File: config.mk
export PLATFORM = ihp-sg13g2
export DESIGN_NAME = usb_tx_data_packetizer
export DESIGN_NICKNAME = d
export VERILOG_FILES = /design/src/rtl/usb_tx_data_packetizer.sv
export SDC_FILE = /design/constraint.sdc
export NUM_CORES = 1
export LEC_CHECK = 0
export BUFFER_PORTS_ARGS = -buffer_cell sg13g2_buf_1
export CAP_MARGIN = 20
export CORE_MARGIN = 30
export CORE_UTILIZATION = 50
export DETAILED_ROUTE_END_ITERATION = 10
export PLACE_DENSITY = 0.78
export SLEW_MARGIN = 20
export SYNTH_ARGS = -nofsm -noshare
export SYNTH_HDL_FRONTEND = slang
export SYNTH_SLANG_ARGS = --single-unit
File: constraint.sdc
create_clock -name clk -period 1.7 [get_ports clk]
set_input_delay 0.17 -clock clk [delete_from_list [all_inputs] [get_ports clk]]
set_output_delay 0.17 -clock clk [all_outputs]
set_load 0.02 [all_outputs]
File: src/rtl/usb_tx_data_packetizer.sv
// usb_tx_data_packetizer: builds a USB DATAx byte stream (PID, payload, ~CRC16)
// and drives the neighbouring byte-parallel CRC16 engine.
// Ports:
//   clk, rst_n                   clock, asynchronous active-low reset
//   start_i, pid_i, len_i        packet request (sampled in IDLE only)
//   busy_o, done_o, err_o        status: not idle, final CRC byte accepted, oversize start
//   pl_data_i/pl_valid_i/pl_ready_o   payload input stream
//   tx_data_o/tx_valid_o/tx_ready_i/tx_last_o   packet output stream
//   crc_clear_o, crc_data_o, crc_valid_o, crc_i   CRC engine hookup
module usb_tx_data_packetizer #(
    parameter int MAX_PAYLOAD = 1023,
    parameter int LEN_W       = 11
) (
    input  logic             clk,
    input  logic             rst_n,
    input  logic             start_i,
    input  logic [3:0]       pid_i,
    input  logic [LEN_W-1:0] len_i,
    output logic             busy_o,
    output logic             done_o,
    output logic             err_o,
    input  logic [7:0]       pl_data_i,
    input  logic             pl_valid_i,
    output logic             pl_ready_o,
    output logic [7:0]       tx_data_o,
    output logic             tx_valid_o,
    input  logic             tx_ready_i,
    output logic             tx_last_o,
    output logic             crc_clear_o,
    output logic [7:0]       crc_data_o,
    output logic             crc_valid_o,
    input  logic [15:0]      crc_i
);
    typedef enum logic [2:0] {IDLE, PID, DATA, CRC_WAIT, CRC_LO, CRC_HI} state_t;

    state_t           state_q, state_d;
    logic [3:0]       pid_q, pid_d;
    logic [LEN_W-1:0] rem_q, rem_d;
    logic             wait_q, wait_d;
    logic [15:0]      crc_q, crc_d;
    logic             len_ok;
    logic             xfer;

    assign len_ok = len_i <= LEN_W'(MAX_PAYLOAD);
    assign xfer   = pl_valid_i && tx_ready_i;

    always_ff @(posedge clk or negedge rst_n) begin
        if (!rst_n) begin
            state_q <= IDLE;
            pid_q   <= '0;
            rem_q   <= '0;
            wait_q  <= 1'b0;
            crc_q   <= '0;
        end else begin
            state_q <= state_d;
            pid_q   <= pid_d;
            rem_q   <= rem_d;
            wait_q  <= wait_d;
            crc_q   <= crc_d;
        end
    end

    always_comb begin
        state_d     = state_q;
        pid_d       = pid_q;
        rem_d       = rem_q;
        wait_d      = wait_q;
        crc_d       = crc_q;
        busy_o      = state_q != IDLE;
        done_o      = 1'b0;
        err_o       = 1'b0;
        pl_ready_o  = 1'b0;
        tx_data_o   = '0;
        tx_valid_o  = 1'b0;
        tx_last_o   = 1'b0;
        crc_clear_o = 1'b0;
        crc_data_o  = '0;
        crc_valid_o = 1'b0;
        case (state_q)
            IDLE: begin
                // rst_n gating keeps the combinational pulses quiet while reset is held
                if (start_i && rst_n) begin
                    if (len_ok) begin
                        pid_d       = pid_i;
                        rem_d       = len_i;
                        crc_clear_o = 1'b1;
                        state_d     = PID;
                    end else begin
                        err_o = 1'b1;
                    end
                end
            end
            PID: begin
                tx_data_o  = {~pid_q, pid_q};
                tx_valid_o = 1'b1;
                if (tx_ready_i) state_d = (rem_q != '0) ? DATA : CRC_WAIT;
            end
            DATA: begin
                tx_data_o  = pl_data_i;
                tx_valid_o = pl_valid_i;
                pl_ready_o = tx_ready_i;
                if (xfer) begin
                    crc_valid_o = 1'b1;
                    crc_data_o  = pl_data_i;
                    rem_d       = rem_q - LEN_W'(1);
                    if (rem_q == LEN_W'(1)) state_d = CRC_WAIT;
                end
            end
            CRC_WAIT: begin
                // two cycles cover the engine's two-edge pipeline after the last byte
                wait_d = ~wait_q;
                if (wait_q) begin
                    crc_d   = crc_i;
                    state_d = CRC_LO;
                end
            end
            CRC_LO: begin
                tx_data_o  = ~crc_q[7:0];
                tx_valid_o = 1'b1;
                if (tx_ready_i) state_d = CRC_HI;
            end
            CRC_HI: begin
                tx_data_o  = ~crc_q[15:8];
                tx_valid_o = 1'b1;
                tx_last_o  = 1'b1;
                if (tx_ready_i) begin
                    done_o  = 1'b1;
                    state_d = IDLE;
                end
            end
            default: state_d = IDLE;
        endcase
    end
endmodule
Word-level counts from Yosys, hierarchy flattened
Cells that the tools add are included.
Storage, ports and cells
  bits in registers: 35
  input port bits: 44
  word-level logic and storage cells: 66
Operators by class
  add/subtract/negate cells: 1
  order comparisons: 1
  equal/unequal tests: 14
  multiplexer cells: 30
  bitwise logic cells: 4
  reductions and logical operators: 11
Operators by type and width (number)
  $mux W11: 3
  $pmux W8 S4: 1
  $mux W3: 8
  $pmux W11 S2: 1
  $pmux W3 S6: 1
  $mux W8: 2
  $ne A2 B2 Y1 const B: 8
  $not A8 Y8: 2
  $mux W1: 13
  $eq A11 B1 Y1 const B: 1
  $le A11 B10 Y1 const B: 1
  $reduce_bool A11 Y1: 1
  $sub A11 B1 Y11 const B: 1
  $reduce_and A8 Y1: 1
  $eq A3 B2 Y1 const B: 2
  $eq A3 B3 Y1 const B: 2
  $not A4 Y4: 1
  $reduce_and A4 Y1: 1
  $eq A3 B1 Y1 const B: 1
  $logic_not A3 Y1: 1
  $reduce_and A3 Y1: 1
  $reduce_bool A3 Y1: 1
  $reduce_or A3 Y1: 1
  $logic_and A1 B1 Y1: 2
  4 further kinds: 4

Depth between registers and ports, before layout
  depth after elaboration: 4
  depth in mapped cells: 7
  gate-level depth less buffers: 5

Worst setup path before layout
OpenSTA, ideal clock, no wires.
  path kind: register to output
  start: register state_q[2]
  end: output port done_o
  arrival time: 0.957 ns
  required time: 1.530 ns
  slack: 0.573 ns
  cell stages (with the launch flop): 6
  path buffers: 1
  cells stage by stage: dfrbpq_1 -> buf_1 -> inv_1 -> nor2_1 -> and2_1 -> and2_1
On the way
  word-level cells in the longest chain between the ends: 2
RTL lines
  from (decl): RTL line 36  | state_t state_q, state_d;
  from (signal assigned): RTL line 55  | state_q <= state_d;
  $eq A3 B3 Y1: RTL line 79  | case (state_q)
  $mux W1: RTL line 79
  to (decl): RTL line 20  | output logic done_o,
No other way between the ends.

Worst setup path in the final report
  start: register state_q[2]
  end: output port crc_data_o[0]
On the way
  word-level cells in the longest chain between the ends: 2
RTL lines
  $eq A3 B2 Y1: RTL line 79
  $mux W8: RTL line 79
  to (decl): RTL line 30  | output logic [7:0] crc_data_o,
No other way between the ends.

==> impl_metrics.yaml <==
outcome:
  status: "finished, final reports clean"
place:
  port_buffers: 67
  globalplace.congestion: 0.553
  dp_hpwl_um: 7360
  dp_cells: 314
setup_path:
  cp_max_fo: 8
  startpoint_type: "flop"
  reg2reg_depth: 7
  required_ps: 1530
  rrSetupSlack_ps: 270
  crit_path_end_kind: "output port"
  critical_path_class: "flop to output port"
  r2r_start: "state_q[2]$_DFFE_PN0P_"
  regToRegEndpoint: "rem_q[6]$_DFFE_PN0P_"
  arrival_ps: 1420
route:
  ant_nets: 0
  first_pass_iters: 4
  wl_um: 8920
  vias: 1945
  wl_per_cell_um: 27.2
  metal2_length_um: 4660
  wl_metal4_um: 100
  via_per_inst: 5.93
  highest_layer: "Metal4"
  drc_errors: 0
  wl_metal3_um: 4160
  drtIter0Drc: 99
global_routing:
  grt_pass1_vias: 2019
  grt_pass1_wl_um: 13500
  grt_max_degree: 9
  gr-usage-all-layers_pct: 5.74
  grt.overflow.total: 0
  antenna_found_initial: 0
yosys:
  yosysUniqueCellTypes: 29
  ys_seq_area_share_pct: 46.6
  syn_nets: 278
  yosysMostFrequentCell: "o21ai_1"
  ys.flop_type: "dfrbpq_1"
  synth_top_cells_by_area: "dfrbpq_1 47%, o21ai_1 9.6%, mux2_1 7.9%"
  synthesis.area_mm2: 0.00368
  synth_common_cells: "39 x o21ai_1, 35 x dfrbpq_1, 19 x nand2_1"
  yosysTopAreaCell: "dfrbpq_1"
  netlist_instances: 234
  synth_top_area_share_pct: 46.6
  avgSynthCellArea_um2: 15.7
  synth-seq-cells: 35
  yosysWarnings: 1
power_and_ir_drop:
  leakage_uw: 0.190
  ir_worst_vdd_mv: 3.70
  powerDensity_mw_per_mm2: 463
  power.total_uw: 2030
final_layout:
  multiInputGateArea_mm2: 0.00175
  fin_util_pct: 61.6
  seq_area_mm2: 0.00171
  fin_cells: 328
  fillCellCount: 386
  nNetsFinal: 369
  diodes: 0
  layout-drive-gt1-share_pct: 4.27
  area_growth_pct: 18.9
clocking:
  clk_latency_ps: 220
  cts_inserted_buffers: 9
  clock-sinks: 35
  cts-root-buf: "buf_4"
  post_cts_resized: 0
  cts_tree: "done"
  clk_pin_slew_worst_paths_ps: 40
  post_cts.repair.setup_buffers: 0
  holdBufCountCts: 0
  htree_levels: 3
  max-clock-path-buffers: 2
hold_path:
  hp-class: "input pin to flop"
  whs_endpoint: "crc_q[5]$_DFFE_PN0P_"
  whs_path_depth: 3
  min_from: "crc_i[5]"
floorplanning:
  tap_cells: 0
  coreArea_mm2: 0.00711
  die_y_um: 146
  start_util_pct: 51.8
  die_w_um: 146
  std_cell_rows: 22
  io_pins: 68
  dieArea_mm2: 0.0213
sta:
  finalSetupViolations: 0
  relSlewSlack_pct: 89.0
  slew_violations: 0
  setup_tns_ps: 0
  rsz0062_at_grt: "false"
  holdWs_ps: 98.7
  min_period_ps: 1590
  hold_violations: 0
  period_share_pct: 93.5
  worst_slew_pin_slew_ps: 275
  max_freq_ghz: 0.629
  drv_fanout: 0
  skew_ps: 5.11
job:
  max_cap_viol_count: 0
-- per-stage QoR --
step                instance area, um2  worst slack, ps
detailed placement                4220              339
global placement                  4220              342
CTS                               4380              106
global route                      4380             18.7
finish                            4380              110
floorplan                         3680              573
-- cell families (layout without fill, tap and decap cells) --
family	count (synthesis)	in the layout	synth area share, %
simple gates	92	92	22.5
compound gates	63	63	16.7
flops	35	35	46.6
buf+inv	27	121	5.87
mux	16	16	7.89
xor+xnor	1	1	0.394
-- where the power goes --
group          switching [uW]  internal [uW]  total, uW
Sequential               69.7           1230       1300
Clock                     198            203        401
Combinational             199            129        328
-- worst max-delay path: stages, from the launching register on --
cell and delay [ps]:
dfrbpq_1 240, buf_2 130, nand2b_1 140, nor3_1 240
buf_1 200, and2_1 120, buf_1 130
-- cells in the final DEF, fill, tap and decap left out, types with 7 or more instances in the layout --
master	instances
inv_1	19
buf_1	92
o21ai_1	39
nand3_1	13
buf_4	9
and2_1	14
mux2_1	16
nand2_1	19
nor2_1	11
dfrbpq_1	35
a21oi_1	7
nand2b_1	9
a22oi_1	12
-- worst max path at each step --
stage	cells past startpoint	to	from	slack [ps]
6_report	6	crc_data_o[0]	state_q[2]$_DFFE_PN0P_	110
5_1_grt	6	crc_data_o[0]	state_q[2]$_DFFE_PN0P_	20
3_3_place_gp	5	crc_q[7]$_DFFE_PN0P_	state_q[0]$_DFFE_PN0P_	340
4_1_cts	6	crc_data_o[0]	state_q[2]$_DFFE_PN0P_	110
3_5_place_dp	6	rem_q[8]$_DFFE_PN0P_	state_q[1]$_DFFE_PN0P_	340
2_1_floorplan	5	done_o	state_q[2]$_DFFE_PN0P_	570
-- area by class of cell --
cell class	count	share of cell area (%)
multi-input combinational	172	40.0
sequential	35	39.2
timing repair buffer	93	15.5
clock buffer	9	2.99
inverter	14	1.74
clock inverter	5	0.622
-- routing by layer --
| metal | global-route usage, % | vias to the layer above |
|---|---|---|
| Metal5 | 0 | - |
| Metal4 | 0 | 0 |
| Metal1 | - | 1038 |
| Metal3 | 9.37 | 29 |
| Metal2 | 14.1 | 878 |
-- state kept, by name (all words and copies together) (netlist names) --
signal / cells
state_q: 3
rem_q: 11
pid_q: 4
crc_q: 16
wait_q: 1
Power figures use the tool's default switching activity.
